## src/rtl/conv_stream_pkg.sv

```systemverilog
// Shared types for the A/B stream source: FSM states, stream tags and the stall-counter ceiling.
package conv_stream_pkg;

  typedef enum logic [1:0] {
    IDLE   = 2'd0,
    STREAM = 2'd1,
    DRAIN  = 2'd2
  } state_e;

  typedef enum logic {
    STREAM_A = 1'b0,
    STREAM_B = 1'b1
  } stream_tag_e;

  localparam logic [31:0] STALL_CNT_MAX = 32'hFFFF_FFFF;

  function automatic logic [31:0] sat_inc(input logic [31:0] v);
    return (v == STALL_CNT_MAX) ? v : v + 32'd1;
  endfunction

endpackage

```

## src/rtl/stream_fifo.sv

```systemverilog
// Single-clock FIFO, DEPTH a power of two: head visible the cycle after the push edge.
// Push and pop may coincide; the caller's credit scheme guarantees a push never meets a full FIFO.
module stream_fifo #(
  parameter int DEPTH = 4,
  parameter int WIDTH = 16
) (
  input  logic                         clk_i,
  input  logic                         arst_n_i,
  input  logic                         push_i,
  input  logic [WIDTH-1:0]             push_dat_i,
  input  logic                         pop_i,
  output logic [WIDTH-1:0]             head_o,
  output logic                         empty_o,
  output logic [$clog2(DEPTH):0]       count_o
);
  localparam int AW = $clog2(DEPTH);
  localparam int CW = AW + 1;

  logic [WIDTH-1:0] mem_q [DEPTH];
  logic [AW-1:0]    wr_ptr_q;
  logic [AW-1:0]    rd_ptr_q;
  logic [CW-1:0]    count_q;
  logic             do_pop;

  assign empty_o = (count_q == '0);
  assign do_pop  = pop_i && !empty_o;
  assign head_o  = mem_q[rd_ptr_q];
  assign count_o = count_q;

  always_ff @(posedge clk_i) begin
    if (push_i) mem_q[wr_ptr_q] <= push_dat_i;
  end

  always_ff @(posedge clk_i or negedge arst_n_i) begin
    if (!arst_n_i) begin
      wr_ptr_q <= '0;
      rd_ptr_q <= '0;
      count_q  <= '0;
    end else begin
      if (push_i) wr_ptr_q <= wr_ptr_q + AW'(1);
      if (do_pop) rd_ptr_q <= rd_ptr_q + AW'(1);
      case ({push_i, do_pop})
        2'b10:   count_q <= count_q + CW'(1);
        2'b01:   count_q <= count_q - CW'(1);
        default: count_q <= count_q;
      endcase
    end
  end

endmodule

```

## src/rtl/ab_stream_source.sv

```systemverilog
// Feeds streams A and B from one shared 1-cycle-latency memory port through credit-guarded FIFOs.
// A word appears on its stream 2 cycles after its read; AB_SOURCE_STATS_EN adds the stall counters.
module ab_stream_source
  import conv_stream_pkg::*;
#(
  parameter int IO_DATA_WIDTH      = 16,
  parameter int LOG2_OF_MEM_HEIGHT = 20,
  parameter int COUNT_WIDTH        = 32,
  parameter int FIFO_DEPTH         = 4
) (
  input  logic                          clk,
  input  logic                          arst_n_in,
  input  logic                          start,
  input  logic [LOG2_OF_MEM_HEIGHT-1:0] a_base_addr,
  input  logic [COUNT_WIDTH-1:0]        a_count,
  input  logic [LOG2_OF_MEM_HEIGHT-1:0] b_base_addr,
  input  logic [COUNT_WIDTH-1:0]        b_count,
  output logic [LOG2_OF_MEM_HEIGHT-1:0] mem_read_addr,
  output logic                          mem_re,
  input  logic [IO_DATA_WIDTH-1:0]      mem_qout,
  output logic [IO_DATA_WIDTH-1:0]      a_input,
  output logic                          a_valid,
  input  logic                          a_ready,
  output logic [IO_DATA_WIDTH-1:0]      b_input,
  output logic                          b_valid,
  input  logic                          b_ready,
  output logic                          running,
  output logic                          done,
  output logic [31:0]                   a_stall_cycles,
  output logic [31:0]                   b_stall_cycles
);
  localparam int AW    = LOG2_OF_MEM_HEIGHT;
  localparam int OCC_W = $clog2(FIFO_DEPTH) + 1;
  localparam logic [OCC_W-1:0] DEPTH_OCC = OCC_W'(FIFO_DEPTH);

  state_e                 state_q;
  logic [AW-1:0]          a_base_q, b_base_q;
  logic [AW-1:0]          a_idx_q, b_idx_q;
  logic [COUNT_WIDTH-1:0] a_rem_q, b_rem_q;
  logic                   infl_vld_q;
  stream_tag_e            infl_tag_q;
  stream_tag_e            rr_q;
  logic                   done_q;

  logic                     start_acc;
  logic                     a_push, b_push, a_pop, b_pop;
  logic                     a_empty, b_empty;
  logic [IO_DATA_WIDTH-1:0] a_head, b_head;
  logic [OCC_W-1:0]         a_occ, b_occ;
  logic [OCC_W-1:0]         a_pend, b_pend;
  logic                     a_elig, b_elig, grant_vld;
  stream_tag_e              grant_tag;
  logic [AW-1:0]            grant_addr;

  assign start_acc = (state_q == IDLE) && start;

  // The single in-flight read is the only one not yet visible in a FIFO count.
  assign a_push = infl_vld_q && (infl_tag_q == STREAM_A);
  assign b_push = infl_vld_q && (infl_tag_q == STREAM_B);
  assign a_pop  = a_valid && a_ready;
  assign b_pop  = b_valid && b_ready;

  stream_fifo #(.DEPTH(FIFO_DEPTH), .WIDTH(IO_DATA_WIDTH)) u_fifo_a (
    .clk_i      (clk),
    .arst_n_i   (arst_n_in),
    .push_i     (a_push),
    .push_dat_i (mem_qout),
    .pop_i      (a_pop),
    .head_o     (a_head),
    .empty_o    (a_empty),
    .count_o    (a_occ)
  );

  stream_fifo #(.DEPTH(FIFO_DEPTH), .WIDTH(IO_DATA_WIDTH)) u_fifo_b (
    .clk_i      (clk),
    .arst_n_i   (arst_n_in),
    .push_i     (b_push),
    .push_dat_i (mem_qout),
    .pop_i      (b_pop),
    .head_o     (b_head),
    .empty_o    (b_empty),
    .count_o    (b_occ)
  );

  always_comb begin
    a_pend    = a_occ + OCC_W'(a_push);
    b_pend    = b_occ + OCC_W'(b_push);
    a_elig    = (state_q == STREAM) && (a_rem_q != '0) && (a_pend < DEPTH_OCC);
    b_elig    = (state_q == STREAM) && (b_rem_q != '0) && (b_pend < DEPTH_OCC);
    grant_vld = a_elig || b_elig;
    grant_tag = STREAM_A;
    if (a_elig && b_elig) grant_tag = rr_q;
    else if (b_elig)      grant_tag = STREAM_B;
    grant_addr = (grant_tag == STREAM_A) ? (a_base_q + a_idx_q) : (b_base_q + b_idx_q);
  end

  assign mem_re        = grant_vld;
  assign mem_read_addr = grant_vld ? grant_addr : '0;
  assign a_valid       = !a_empty;
  assign b_valid       = !b_empty;
  assign a_input       = a_empty ? '0 : a_head;
  assign b_input       = b_empty ? '0 : b_head;
  assign running       = (state_q != IDLE);
  assign done          = done_q;

  always_ff @(posedge clk or negedge arst_n_in) begin
    if (!arst_n_in) begin
      state_q    <= IDLE;
      a_base_q   <= '0;
      b_base_q   <= '0;
      a_idx_q    <= '0;
      b_idx_q    <= '0;
      a_rem_q    <= '0;
      b_rem_q    <= '0;
      infl_vld_q <= 1'b0;
      infl_tag_q <= STREAM_A;
      rr_q       <= STREAM_A;
      done_q     <= 1'b0;
    end else begin
      done_q     <= 1'b0;
      infl_vld_q <= grant_vld;
      infl_tag_q <= grant_tag;
      if (grant_vld) begin
        rr_q <= (grant_tag == STREAM_A) ? STREAM_B : STREAM_A;
        if (grant_tag == STREAM_A) begin
          a_idx_q <= a_idx_q + AW'(1);
          a_rem_q <= a_rem_q - COUNT_WIDTH'(1);
        end else begin
          b_idx_q <= b_idx_q + AW'(1);
          b_rem_q <= b_rem_q - COUNT_WIDTH'(1);
        end
      end
      case (state_q)
        IDLE: begin
          if (start_acc) begin
            a_base_q <= a_base_addr;
            b_base_q <= b_base_addr;
            a_rem_q  <= a_count;
            b_rem_q  <= b_count;
            a_idx_q  <= '0;
            b_idx_q  <= '0;
            state_q  <= STREAM;
          end
        end
        STREAM: begin
          if ((a_rem_q == '0) && (b_rem_q == '0)) state_q <= DRAIN;
        end
        DRAIN: begin
          if (a_empty && b_empty && !infl_vld_q) begin
            state_q <= IDLE;
            done_q  <= 1'b1;
          end
        end
        default: state_q <= IDLE;
      endcase
    end
  end

`ifdef AB_SOURCE_STATS_EN
  logic [31:0] a_stall_q, b_stall_q;
  logic [31:0] a_stall_d, b_stall_d;

  always_comb begin
    a_stall_d = a_stall_q;
    b_stall_d = b_stall_q;
    if (start_acc) begin
      a_stall_d = '0;
      b_stall_d = '0;
    end else begin
      if (a_valid && !a_ready) a_stall_d = sat_inc(a_stall_q);
      if (b_valid && !b_ready) b_stall_d = sat_inc(b_stall_q);
    end
  end

  always_ff @(posedge clk or negedge arst_n_in) begin
    if (!arst_n_in) begin
      a_stall_q <= '0;
      b_stall_q <= '0;
    end else begin
      a_stall_q <= a_stall_d;
      b_stall_q <= b_stall_d;
    end
  end

  assign a_stall_cycles = a_stall_q;
  assign b_stall_cycles = b_stall_q;
`else
  assign a_stall_cycles = '0;
  assign b_stall_cycles = '0;
`endif

endmodule

```

## config.mk

```make
export PLATFORM = ihp-sg13g2
export DESIGN_NAME = ab_stream_source
export DESIGN_NICKNAME = d
export VERILOG_FILES = /design/src/rtl/conv_stream_pkg.sv /design/src/rtl/stream_fifo.sv /design/src/rtl/ab_stream_source.sv
export SDC_FILE = /design/constraint.sdc
export NUM_CORES = 1
export LEC_CHECK = 0
export BUFFER_PORTS_ARGS = -buffer_cell sg13g2_buf_4
export CAP_MARGIN = 20
export CORE_MARGIN = 22
export CORE_UTILIZATION = 40
export DETAILED_ROUTE_END_ITERATION = 7
export GPL_TIMING_DRIVEN = 0
export HOLD_SLACK_MARGIN = 0.06
export SLEW_MARGIN = 20
export SYNTH_ARGS = -nofsm -noshare
export SYNTH_HDL_FRONTEND = slang
export SYNTH_SLANG_ARGS = --single-unit
```

## constraint.sdc

```tcl
create_clock -name clk -period 2.5 [get_ports clk]
set_clock_uncertainty 0.2 [all_clocks]
set_input_delay 0.5 -clock clk [delete_from_list [all_inputs] [get_ports clk]]
set_output_delay 0.5 -clock clk [all_outputs]
set_load 0.01 [all_outputs]
```

Yosys cells after proc, flatten, opt, wreduce, memory -nomap -nowiden. Memories as Yosys holds them, arrays and structs flattened. Cells that the tools add are included.

Add/sub/neg operators: 16. Magnitude comparators: 2. Equal/unequal tests: 9. Mux-type cells: 35. Bitwise logic cells: 1. Reductions and logical operators: 31.

Operator list (count): $mux W32 (8); $mux W20 (10); $logic_not A32 Y1 (2); $reduce_bool A32 Y1 (2); $sub A32 B1 Y32 const B (2); $add A20 B1 Y20 const B (2); $add A20 B20 Y20 (2); $mux W16 (2); $logic_and A1 B1 Y1 (15); $pmux W3 S2 (2); $mux W1 (9); $add A2 B1 Y2 const B (4); $add A3 B1 Y3 (2); $add A3 B1 Y3 const B (2); $eq A2 B1 Y1 const B (3); $eq A2 B2 Y1 const B (3); $logic_not A3 Y1 (2); $lt A3 B3 Y1 const B (2); $mux W2 (3); $pmux W2 S3 (1); $reduce_bool A2 Y1 (3); $sub A3 B1 Y3 const B (2); $ne A2 B2 Y1 const B (2); $logic_not A1 Y1 (3); 6 further kinds (6).

Bits in registers: 164. Bits in writable memories: 128. Bits of input ports: 125. Logic and storage cells: 113. Memories kept: 2.

Memory list: u_fifo_a.mem_q (words 4, width 16, rd ports 1, clocked after Yosys merged registers in 0, write ports 1, line stream_fifo.sv:19) `logic [WIDTH-1:0] mem_q [DEPTH];`; u_fifo_b.mem_q (words 4, width 16, rd ports 1, clocked after Yosys merged registers in 0, write ports 1, line stream_fifo.sv:19).

Longest topological paths before layout. Gate-level depths: netlist of the first run.

Word-level depth: 11. Depth in mapped cells: 18. Gate-level depth less buffers: 12.

By module. A second synthesis of the first run with hierarchy kept.

Cells, all modules: 1583. Area total of the unflattened synthesis: 29113.6 µm².

Modules (own cells, without submodules): ab_stream_source (times used 1, cells each 1198, area an instance 17550.5 µm²); stream_fifo (u_fifo_b) (times used 1, cells each 193, area an instance 5784.3 µm²); stream_fifo (u_fifo_a) (times used 1, cells each 192, area an instance 5778.9 µm²).

Least setup slack after synthesis of the first run. Ideal clock, no wire load.

Kind: register to output. Start: register b_idx_q[0]. End: output port mem_read_addr[16]. Data arrival time: 1.808 ns. Data required time: 1.800 ns. Slack: -0.008 ns. Stages on the path, launching flop included: 16. Cells stage by stage: dfrbpq_1 -> buf_1 -> and2_1 -> buf_1 -> a221oi_1 -> or3_1 -> buf_1 -> a21oi_1 -> a22oi_1 -> nor3_1 -> a21o_1 -> buf_1 -> a221oi_1 -> or3_1 -> or4_1 -> nand3_1.

Cells in the longest elaborated chain, start to end: 3.

Ends and longest elaborated chain: start: declaration (line ab_stream_source.sv:38) `logic [AW-1:0] a_idx_q, b_idx_q;`; start signal: assignment (line ab_stream_source.sv:129) `b_idx_q <= b_idx_q + AW'(1);`; $add A20 B20 Y20 (line ab_stream_source.sv:94) `grant_addr = (grant_tag == STREAM_A) ? (a_base_q + a_idx_q) : (b_base_q + b_idx_q);`; $mux W20 (line ab_stream_source.sv:94); $mux W20 (line ab_stream_source.sv:98) `assign mem_read_addr = grant_vld ? grant_addr : '0;`; end: declaration (line ab_stream_source.sv:18) `output logic [LOG2_OF_MEM_HEIGHT-1:0] mem_read_addr,`.

Every way passes these cells.

Final worst setup path of the first run.
Start: register a_base_q[1]. End: output port mem_read_addr[18].

Cells in the longest elaborated chain, start to end: 3.

Ends and longest elaborated chain: start: declaration (line ab_stream_source.sv:37) `logic [AW-1:0] a_base_q, b_base_q;`; start signal: assignment (line ab_stream_source.sv:136) `a_base_q <= a_base_addr;`; $add A20 B20 Y20 (line ab_stream_source.sv:94); $mux W20 (line ab_stream_source.sv:94); $mux W20 (line ab_stream_source.sv:98).

Every way passes these cells.

==> results.txt, run 1 <==
----------------------------------------------------
[Final layout]
  Share of the core filled with cells ... a little over half
  Diode count ... 0
  Share of layout cells above drive strength 1 ... 17.3%
  Number of nets in the layout ... 2371
  Cell Count, Final, Fillers Out ... about 2.2k
  Layout overhead on the synthesized area ... 29.6%

[Timing]
  Post-route worst hold slack ... 0.106 ns
  Max frequency ... 337 MHz
  Unrepaired setup endpoints after global routing ... true
  Pins over their fanout limit ... 0
  Setup violators final ... 33
  Final clock period utilization by the worst path ... 119%
  Final Hold Viols ... 0
  Minimum period implied by the final worst setup slack ... approximately 3 ns
  Setup slack of the critical path after layout ... -0.465 ns
  Headroom to the max-slew limit ... 85.5%
  Worst Max-Slew Pin Slew ... between 0.3 and 0.4 ns
  Max-slew violation total from the final report ... 0
  Final-layout setup total negative slack ... -7.77 ns

[Placed design]
  Placed Cells ... 2056
  Dpl hpwl ... 48.8 mm
  Input/output buffers ... 165
  GP Congestion ... 0.545

[Setup path]
  Startpoint type of the worst setup path ... flop
  Crit path arrival time ... 2.26 ns
  Endpoint kind of the worst setup timing path ... primary output
  Required time of the critical path ... 1.80 ns
  Critical path cell sequence ... buf_8, and2_2, a221oi_1, buf_2, o21ai_1, a21o_1, nand4_1, nand4_1, buf_4, a221oi_1, buf_1, o21ai_1, and3_1, nor3_2, a21o_2, buf_8
  Slowest-stage cell, CP ... sg13g2_dfrbpq_2
  Count of buffering cells on the critical path with inverters included ... 5
  Maximum fanout count along the critical path ... 3
  Worst setup path class ... reg -> out
  Cell family with most CP delay ... compound AO/OA/AOI/OAI gates
  Worst path max stage delay ... around 0.2 ns

[Die]
  Number of well-tap cells placed ... 0
  DIE WIDTH ... 315 µm
  Die ar. ... 99100 µm²
  Core Area ... ~73000 µm²
  Chip Height ... ~310 µm
  Initial Util ... 40.4%
  Num rows ... 71
  IO Count ... between 200 and 250

[Route]
  DRC Markers ... 0
  Via density per instance ... about 5.6
  DR pass1 iterations ... 4
  Routed via count ... 12.5k
  Post-detailed-routing wire length ... 64.3 mm
  Antenna-violating nets left ... 0
  Wire length per cell after detailed routing ... around 29 µm
  Starting DRT DRC Count ... approximately 600

[Synth]
  YS warnings ... 1
  Top FF cell, synth ... sg13g2_dfrbpq_1
  Biggest area contributors in the synthesized netlist ... sg13g2_dfrbpq_1 49%, sg13g2_mux2_1 11%, sg13g2_buf_1 6.0%, sg13g2_xnor2_1 5.7%, sg13g2_mux4_1 4.2%
  Post-synthesis cell count ... roughly 1.6k
  Post-synthesis sequential area ratio ... 48.7%
  Count of unique library cells instantiated by Yosys ... 36
  Synth top area share ... 48.7%
  FF+latch count, synth ... 292
  Cell type contributing the most total cell area after synthesis ... sg13g2_dfrbpq_1
  Post-synth design cell area ... roughly 29000 µm²
  Average size of a mapped cell ... 18.1 µm²
  Most numerous cell types in the synthesized netlist ... 292 x sg13g2_dfrbpq_1, 244 x sg13g2_buf_1, 171 x sg13g2_mux2_1, 126 x sg13g2_o21ai_1, 125 x sg13g2_nand2_1
  Most instantiated library cell after synthesis ... sg13g2_dfrbpq_1

[Global routing]
  Final global-route overflow total ... 0
  Pin count of the biggest net entering global routing ... 9
  Number of antenna violations at the first check in global routing ... 0
  GRT Resource Usage Total ... under 10%
  Wire length of the first global-routing pass ... 94.6 mm
  Number of global-route vias before repair ... roughly 13k

[CTS]
  Max Buffers Root-to-Sink ... 3
  TritonCTS clock tree ... built
  H-tree lvl count ... 3
  Clock transition time at the flip-flop clock pins of the worst setup and hold paths ... 0.03 ns
  Worst-skew pair later-pin latency ... 0.32 ns
  Total number of clock tree sinks ... 292
  Number of CTS-inserted buffers ... 46
  Root cell of the clock tree ... sg13g2_buf_8

[Power]
  Leak Pwr ... 2450 nW
  Power Density ... about 590 nW/µm²
  Max rail drop VDD ... 0.0147 V
  Sum of internal, switching and leakage power ... around 0.023 W

[Run]
  Reported max-cap violation count ... 0

[Outcome]
  Run status ... complete, but fails checks
  Failing checks ... negative setup slack

[Min path]
  Worst Hold Class ... reg -> reg

----------------------------------------------------
-- power by group --
group	total [W]	switching, W	internal [W]
Clock	0.00398	0.00140	0.00258
Combinational	0.00928	0.00389	0.00539
Sequential	0.00927	0.000604	0.00867
Total	0.0225	0.00589	0.0166
-- path summary, 6_finish.rpt --
path                            cells after the start         from  slack [ns]                   end
max in group asynchronous                           5    arst_n_in        0.80          b_base_q[14]
worst min-delay path                                2  b_rem_q[31]        0.11           b_rem_q[31]
min in group asynchronous                           2    arst_n_in        0.37  u_fifo_b.wr_ptr_q[1]
worst max register to register                     16  a_rem_q[16]       -0.09           b_idx_q[19]
worst min register to register                      2  b_rem_q[31]        0.11           b_rem_q[31]
worst max-delay path                               16  a_base_q[1]       -0.46     mem_read_addr[18]
-- per-layer routing --
layer,routed length [µm],global-route usage (%),part of all wire [%]
Metal3,27600,13.1,43
Metal4,1980,0.420,3.1
Metal5,0,0,0
Metal2,34800,20.2,54
-- stage by stage --
stage	area [µm²]	setup WS (ns)
after floorplan	30700	0.0305
after global placement	33100	-0.755
after detailed placement	33700	-1.03
after CTS	37300	-0.477
after global routing	38000	-0.670
final	38000	-0.465
-- sequential cells by signal, summed over array words and instances, names as in the netlist --
signal	cells
u_fifo_b.rd_ptr_q	2
u_fifo_a.mem_q	64
b_idx_q	20
u_fifo_b.wr_ptr_q	2
u_fifo_a.rd_ptr_q	2
u_fifo_b.count_o	3
done	1
infl_tag_q	1
u_fifo_a.wr_ptr_q	2
b_rem_q	32
u_fifo_a.count_o	3
a_base_q	20
rr_q	1
a_rem_q	32
b_base_q	20
state_q	2
u_fifo_b.mem_q	64
infl_vld_q	1
a_idx_q	20
-- layout by cell type (no fill, tap or decap), drive strengths merged, types with 15 or more instances in the layout --
| master | n |
|---|---|
| nand2b | 22 |
| or2 | 20 |
| nand2 | 125 |
| or3 | 15 |
| nor3 | 32 |
| mux2 | 171 |
| xor2 | 53 |
| a21o | 19 |
| nor2 | 100 |
| tielo | 64 |
| tiehi | 128 |
| buf | 693 |
| o21ai | 126 |
| xnor2 | 115 |
| and2 | 53 |
| mux4 | 32 |
| inv | 26 |
| dfrbpq | 292 |
| nor2b | 17 |
| nand3 | 35 |
| a21oi | 31 |
-- final cells by class --
class                   count  area, µm²
fillers                  3950      34600
flip-flops and latches    292      14300
multi-input cells        1044      13300
repair buffers            421       4940
clock buffers              49       2030
plain buffers             224       1890
tie cells                 192       1390
inverters                  25        154
clock inverters             1       10.9
-- cell families (layout without fill, tap and decap cells) --
family                    after synthesis  in the layout  synth area share (%)
muxes                                 203            203                  14.7
buffers and inverters                 284            720                  7.11
other                                   2            192                0.0495
DFF                                   292            292                  48.7
xor gates and xnor gates              168            168                  8.31
and+or+nand+nor                       473            473                  14.3
AOI/OAI and AO/OA                     200            200                  6.73
-- timing repair --
item | in CTS | in global routing
pin swaps | 85 | 86
gates resized for setup | 129 | 91
hold buffers | 1 | 0
setup buffers | 147 | 66
cloned | 0 | 0
setup endpoints to repair | 118 | 128
endpoints found under the hold margin | 1 | 0
-- worst register-to-register path: stages (launching register included) --
cell             delay (ns)
sg13g2_dfrbpq_2        0.18
sg13g2_nor4_2          0.18
sg13g2_nand4_1         0.15
sg13g2_buf_4           0.11
sg13g2_nor4_2          0.23
sg13g2_or3_1           0.17
sg13g2_o21ai_1         0.11
sg13g2_buf_8           0.13
sg13g2_inv_8           0.04
sg13g2_buf_8           0.07
sg13g2_nand4_1         0.12
sg13g2_buf_2           0.13
sg13g2_nor4_2          0.13
sg13g2_and4_2          0.24
sg13g2_nand3_1         0.12
sg13g2_xor2_1          0.14
sg13g2_nor2_2          0.05
(Power assumes the default switching activity.)
==> inputs of run 2 (changes only) <==
CTS_BUF_LIST = sg13g2_buf_4   (was default)
==> results.txt, run 2 (same netlist as run 1, synthesis figures left out) <==
----------------------------------------------------
[CTS]
  TritonCTS clock tree ... built
  H-tree lvl count ... 3 (unchanged)
  Max Buffers Root-to-Sink ... 3 (unchanged)
  Worst-skew pair later-pin latency ... 0.43 ns (+0.11 ns)
  Number of CTS-inserted buffers ... 60 (+30%)
  Clock transition time at the flip-flop clock pins of the worst setup and hold paths ... 0.05 ns (+0.02 ns)
  Total number of clock tree sinks ... 292 (unchanged)
  Root cell of the clock tree ... sg13g2_buf_4

[Route]
  Routed via count ... 13.2k (+5.0%)
  Wire length per cell after detailed routing ... 27.7 µm (-3.3%)
  Antenna-violating nets left ... 0 (unchanged)
  Via density per instance ... 5.49 (-1.5%)
  Post-detailed-routing wire length ... 66.4 mm (+3.2%)
  DR pass1 iterations ... 5 (+1)
  Starting DRT DRC Count ... 689 (+14%)
  DRC Markers ... 0 (unchanged)

[Power]
  Power Density ... 533 nW/µm² (-10%)
  Sum of internal, switching and leakage power ... 0.0207 W (-8.0%)
  Max rail drop VDD ... 0.00985 V (-33%)
  Leak Pwr ... 2400 nW (-2.0%)

[Placed design]
  Worst setup slack after placement ... -1.03 ns (unchanged)
  GP Congestion ... 0.545 (unchanged)
  Input/output buffers ... 165 (unchanged)
  Dpl hpwl ... 48.8 mm (unchanged)

[Outcome]
  Run status ... complete, but fails checks
  Failing checks ... negative setup slack

[Final layout]
  Layout overhead on the synthesized area ... 32.6%
  Share of layout cells above drive strength 1 ... 17.7% (+0.33 points)
  Fillers ... 3898 (-1.3%)
  Diode count ... 0 (unchanged)
  Number of nets in the layout ... 2489 (+5.0%)
  Leading registers by flop count ... u_fifo_a.mem_q: 64 flops, u_fifo_b.mem_q: 64 flops
  Most common library cell in the layout ignoring fill and taps ... sg13g2_buf_1
  Highest-count cells in the layout ignoring fill and taps ... 397 x sg13g2_buf_1, 269 x sg13g2_dfrbpq_1, 231 x sg13g2_buf_4

[Setup path]
  Startpoint type of the worst setup path ... flop
  Endpoint kind of the worst setup timing path ... primary output
  Destination of the worst register-to-register timing path ... a_rem_q[30]
  Required time of the critical path ... 1.80 ns (about the same)
  Maximum fanout count along the critical path ... 3 (unchanged)
  Crit path arrival time ... 2.53 ns (+0.27 ns)
  Register-to-register setup slack ... -0.33 ns (-0.24 ns)
  Crit Reg-Reg Startpoint ... b_rem_q[13]
  Worst setup path class ... reg -> out
  FF-to-FF path depth ... 21 (+5)

[Die]
  Initial Util ... 40.4% (unchanged)
  Number of well-tap cells placed ... 0 (unchanged)
  Num rows ... 71 (unchanged)
  Core Area ... 72700 µm² (unchanged)
  DIE WIDTH ... 315 µm (unchanged)
  Chip Height ... 315 µm (unchanged)
  IO Count ... 246 (unchanged)
  Die ar. ... 99100 µm² (unchanged)

[Global routing]
  Pin count of the biggest net entering global routing ... 9 (unchanged)
  Wire length of the first global-routing pass ... 96.7 mm (+2.3%)
  GRT Resource Usage Total ... 8.34% (+0.12 points)
  Number of global-route vias before repair ... 13.7k (+3.3%)
  Number of antenna violations at the first check in global routing ... 0 (unchanged)
  Final global-route overflow total ... 0 (unchanged)

[Timing]
  Max-slew violation total from the final report ... 0 (unchanged)
  Setup slack of the critical path after layout ... -0.733 ns (-0.268 ns)
  Worst Max-Slew Pin Slew ... 0.381 ns (+0.0185 ns)
  Headroom to the max-slew limit ... 84.8% (-0.74 points)
  Setup violators final ... 62 (+88%)
  Pins over their fanout limit ... 0 (unchanged)
  Minimum period implied by the final worst setup slack ... 3.23 ns (+0.268 ns)
  Final clock period utilization by the worst path ... 129% (+11 points)
  Max frequency ... 309 MHz (-8.3%)
  Final Hold Viols ... 0 (unchanged)
  Unrepaired setup endpoints after global routing ... true

[Min path]
  Hold-critical path endpoint ... b_rem_q[31]
  Worst Hold Class ... reg -> reg
  Depth of the worst hold-timing path ... 2 (unchanged)
  Source of the worst hold timing path ... b_rem_q[31]

[Run]
  Reported max-cap violation count ... 0 (unchanged)

----------------------------------------------------
run 2: cell types whose count changed in the layout (fill, tap and decap cells not counted), sizes merged:
cell	before	now
inv	26	56
dlygate4sd3	1	107
buf	693	707
run 2: metal layers:
layer	part of all wire, %	global-route usage, %	vias to the layer above	wire length, µm
Metal1	-	-	6959	-
Metal2	54	20.8	5898	35800
Metal3	42	13.0	300	27700
Metal4	4.3	0.394	8	2880
Metal5	0.041	0	-	27
run 2: power by group:
part           internal (W)  switching (W)
registers           0.00863       0.000623
logic               0.00538        0.00391
clock network      0.000996        0.00118
run 2: worst max path at each step:
stage / from / endpoint / slack, ns / cells past startpoint
6_report: a_base_q[1] / mem_read_addr[9] / -0.73 / 15
3_3_place_gp: a_rem_q[20] / mem_read_addr[9] / -0.76 / 13
5_1_grt: a_base_q[1] / mem_read_addr[9] / -0.92 / 15
4_1_cts: a_base_q[1] / mem_read_addr[19] / -0.60 / 13
2_1_floorplan: b_idx_q[0] / mem_read_addr[16] / 0.03 / 15
3_5_place_dp: a_rem_q[19] / mem_read_addr[9] / -1.03 / 15
run 2: repair_timing:
item                                    CTS  global route
setup buffers                           115            92
hold buffers                             95            12
pin swaps                                85            89
endpoints found under the hold margin    94            12
gates resized for setup                 142            97
endpoints found under the setup margin  123           105
run 2: final cells by class:
type / count / area, µm² / area share, %
Sequential cell: 292 / 14300 / 36.9
Clock inverter: 31 / 183 / 0.471
Inverter: 25 / 154 / 0.396
Buffer: 217 / 1780 / 4.57
Multi-Input combinational cell: 1044 / 13300 / 34.2
Timing Repair Buffer: 532 / 6820 / 17.5
Tie cell: 192 / 1390 / 3.58
Clock buffer: 65 / 943 / 2.42
run 2: worst max-delay path, cell delays in order, from the launching register on:
cell and delay [ns]:
sg13g2_dfrbpq_2 0.21, sg13g2_buf_2 0.10, sg13g2_and2_1 0.11, sg13g2_a221oi_1 0.06
sg13g2_buf_2 0.13, sg13g2_o21ai_1 0.16, sg13g2_buf_2 0.14, sg13g2_a22oi_1 0.11
sg13g2_o21ai_1 0.21, sg13g2_a21oi_1 0.10, sg13g2_o21ai_1 0.17, sg13g2_a221oi_1 0.13
sg13g2_o21ai_1 0.12, sg13g2_nand3_1 0.12, sg13g2_a21oi_2 0.12, sg13g2_buf_8 0.10
run 2: stage by stage:
step / utilization, % / std cells / cell area (µm²) / hold WS [ns] / setup TNS (ns)
floorplan: - / 1812 / 30700 / 0.0437 / 0
global placement: 45.6 / 1977 / 33100 / 0.0523 / -21.64
detailed placement: 46.4 / 2056 / 33700 / 0.0586 / -34.64
CTS: 52.2 / 2336 / 37900 / 0.0604 / -11.15
global route: 53.6 / 2398 / 38900 / 0.0727 / -31.20
finish: 53.6 / 2398 / 38900 / 0.109 / -19.95
==> inputs of run 3 (changes only) <==
GPL_TIMING_DRIVEN = default   (was 0)
==> results.txt, run 3 (same netlist as run 1, synthesis figures left out) <==
----------------------------------------------------
[Final layout]
  Share of the core filled with cells ... 51.8% (-1.8 points)
  Most common library cell in the layout ignoring fill and taps ... sg13g2_dfrbpq_1
  Diode count ... 0 (unchanged)
  Leading registers by flop count ... u_fifo_a.mem_q: 64 flops, u_fifo_b.mem_q: 64 flops
  Layout overhead on the synthesized area ... 28.2%
  Cell Count, Final, Fillers Out ... 2264 (-5.6%)
  Share of layout cells above drive strength 1 ... 17.1% (-0.54 points)
  Highest-count cells in the layout ignoring fill and taps ... 281 x sg13g2_dfrbpq_1, 257 x sg13g2_buf_1, 236 x sg13g2_buf_4
  Number of nets in the layout ... 2351 (-5.5%)

[Timing]
  Final Hold Viols ... 0 (unchanged)
  Setup slack of the critical path after layout ... -0.550 ns (+0.183 ns)
  Max-slew violation total from the final report ... 0 (unchanged)
  Minimum period implied by the final worst setup slack ... 3.05 ns (-0.183 ns)
  Headroom to the max-slew limit ... 83.5% (-1.3 points)
  Pins over their fanout limit ... 0 (unchanged)
  Final clock period utilization by the worst path ... 122% (-7.3 points)
  Worst Max-Slew Pin Slew ... 0.414 ns (+0.0329 ns)
  Unrepaired setup endpoints after global routing ... true
  Final-layout setup total negative slack ... -8.29 ns (+11.67 ns)
  Setup violators final ... 24 (-61%)
  Max frequency ... 328 MHz (+6.0%)

[Setup path]
  Destination of the worst register-to-register timing path ... b_rem_q[2]
  Maximum fanout count along the critical path ... 3 (unchanged)
  Register-to-register setup slack ... -0.08 ns (+0.25 ns)
  Crit Reg-Reg Startpoint ... a_rem_q[2]
  Crit path arrival time ... 2.35 ns (-0.18 ns)
  Required time of the critical path ... 1.80 ns (about the same)
  Startpoint type of the worst setup path ... flop
  Endpoint kind of the worst setup timing path ... primary output
  Critical path cell sequence ... or2_1, a221oi_1, o21ai_1, a21o_1, nand4_1, nand4_1, buf_4, a221oi_1, or2_1, mux2_1, nand3_1, o21ai_1, buf_4
  Worst setup path class ... reg -> out
  FF-to-FF path depth ... 20 (-4.8%)
  Worst path max stage delay ... 0.22 ns (about the same)
  Slowest-stage cell, CP ... sg13g2_a221oi_1

[Power]
  Power Density ... 534 nW/µm² (+0.25%)
  Leak Pwr ... 2460 nW (+2.4%)
  Max rail drop VDD ... 0.0211 V (+110%)

[CTS]
  H-tree lvl count ... 3 (unchanged)
  Root cell of the clock tree ... sg13g2_buf_4
  Clock transition time at the flip-flop clock pins of the worst setup and hold paths ... 0.05 ns (about the same)
  TritonCTS clock tree ... built
  Number of CTS-inserted buffers ... 62 (+3.3%)
  Max Buffers Root-to-Sink ... 3 (unchanged)
  Total number of clock tree sinks ... 292 (unchanged)
  Worst-skew pair later-pin latency ... 0.43 ns (about the same)

[Route]
  DR pass1 iterations ... 5 (unchanged)
  Wire length per cell after detailed routing ... 26.7 µm (-3.6%)
  DRC Markers ... 0 (unchanged)
  Routed Metal3 length ... 25.6 mm (-7.7%)
  Antenna-violating nets left ... 0 (unchanged)
  Routed via count ... 12.5k (-5.3%)
  Post-detailed-routing wire length ... 60.4 mm (-9.0%)
  Starting DRT DRC Count ... 565 (-18%)
  Via density per instance ... 5.51 (+0.30%)
  Total length of routed Metal4 wires ... 1.11 mm (-61%)
  DRT Metal2 WL ... 33.7 mm (-5.7%)

[Global routing]
  Final global-route overflow total ... 0 (unchanged)
  Wire length of the first global-routing pass ... 91.1 mm (-5.9%)
  Number of global-route vias before repair ... 13.2k (-3.6%)
  Pin count of the biggest net entering global routing ... 9 (unchanged)
  GRT Resource Usage Total ... 7.78% (-0.57 points)
  Number of antenna violations at the first check in global routing ... 0 (unchanged)

[Outcome]
  Run status ... complete, but fails checks
  Failing checks ... negative setup slack

[Min path]
  Source of the worst hold timing path ... state_q[1]
  Hold-critical path endpoint ... state_q[0]
  Depth of the worst hold-timing path ... 1 (-1)
  Worst Hold Class ... reg -> reg

[Die]
  Number of well-tap cells placed ... 0 (unchanged)
  Die ar. ... 99100 µm² (unchanged)
  Num rows ... 71 (unchanged)
  IO Count ... 246 (unchanged)
  DIE WIDTH ... 315 µm (unchanged)
  Chip Height ... 315 µm (unchanged)
  Core Area ... 72700 µm² (unchanged)
  Initial Util ... 40.4% (unchanged)

[Placed design]
  Worst setup slack after placement ... -0.0970 ns (+0.936 ns)
  GP Congestion ... 0.543 (-0.26%)
  Placed Cells ... 1955 (-4.9%)
  Dpl hpwl ... 46.0 mm (-5.7%)
  Input/output buffers ... 181 (+9.7%)

[Run]
  Reported max-cap violation count ... 0 (unchanged)

----------------------------------------------------
[run 3: stage by stage]
stage               area (µm²)  total power [W]  hold WS [ns]
floorplan                30700           0.0138        0.0437
finish                   37600           0.0201        0.0841
global route             37600           0.0212         0.104
global placement         33200           0.0167        0.0510
detailed placement       33200           0.0168        0.0582
CTS                      36800           0.0197        0.0611
[run 3: timing repair]
| action | in CTS | in global routing |
|---|---|---|
| hold buffers | 104 | 19 |
| resized for setup | 59 | 55 |
| hold endpoints to repair | 104 | 89 |
| setup endpoints to repair | 28 | 55 |
| pin swaps | 65 | 56 |
| setup buffers | 63 | 45 |
[run 3: critical path: cells and delay by family, from the launching register on]
kind	cells	cell delay, ns
multiplexers	1	0.11
buffers and inverters	2	0.28
AND/OR/NAND/NOR	5	0.51
AO/OA/AOI/OAI	5	0.83
flip-flops	1	0.19
[run 3: where the power goes]
group / switching [W] / internal, W
clock network: 0.00121 / 0.00103
logic: 0.00350 / 0.00495
registers: 0.000768 / 0.00863
total: 0.00548 / 0.0146
[run 3: worst max-delay path by stage]
stage | startpoint | to | cells past startpoint
floorplan | b_idx_q[0] | mem_read_addr[16] | 15
CTS | a_base_q[1] | mem_read_addr[19] | 13
global placement | a_idx_q[1] | mem_read_addr[19] | 13
detailed placement | a_idx_q[1] | mem_read_addr[19] | 13
finish | a_idx_q[1] | mem_read_addr[19] | 13
global route | a_idx_q[1] | mem_read_addr[14] | 15
[run 3: per-layer routing]
| metal | share of wire [%] | vias to the layer above | global-route usage (%) |
|---|---|---|---|
| Metal5 | 0 | - | 0 |
| Metal2 | 56 | 5583 | 19.6 |
| Metal1 | - | 6708 | - |
| Metal4 | 1.8 | 0 | 0.0476 |
| Metal3 | 42 | 176 | 12.2 |
[run 3: cell type report]
class	instances	area [µm²]
clock buffers	65	943
multi-input cells	1044	13200
fillers	3973	35000
inverters	25	154
tie cells	192	1390
clock inverters	37	265
repair buffers	609	7360
flip-flops and latches	292	14300
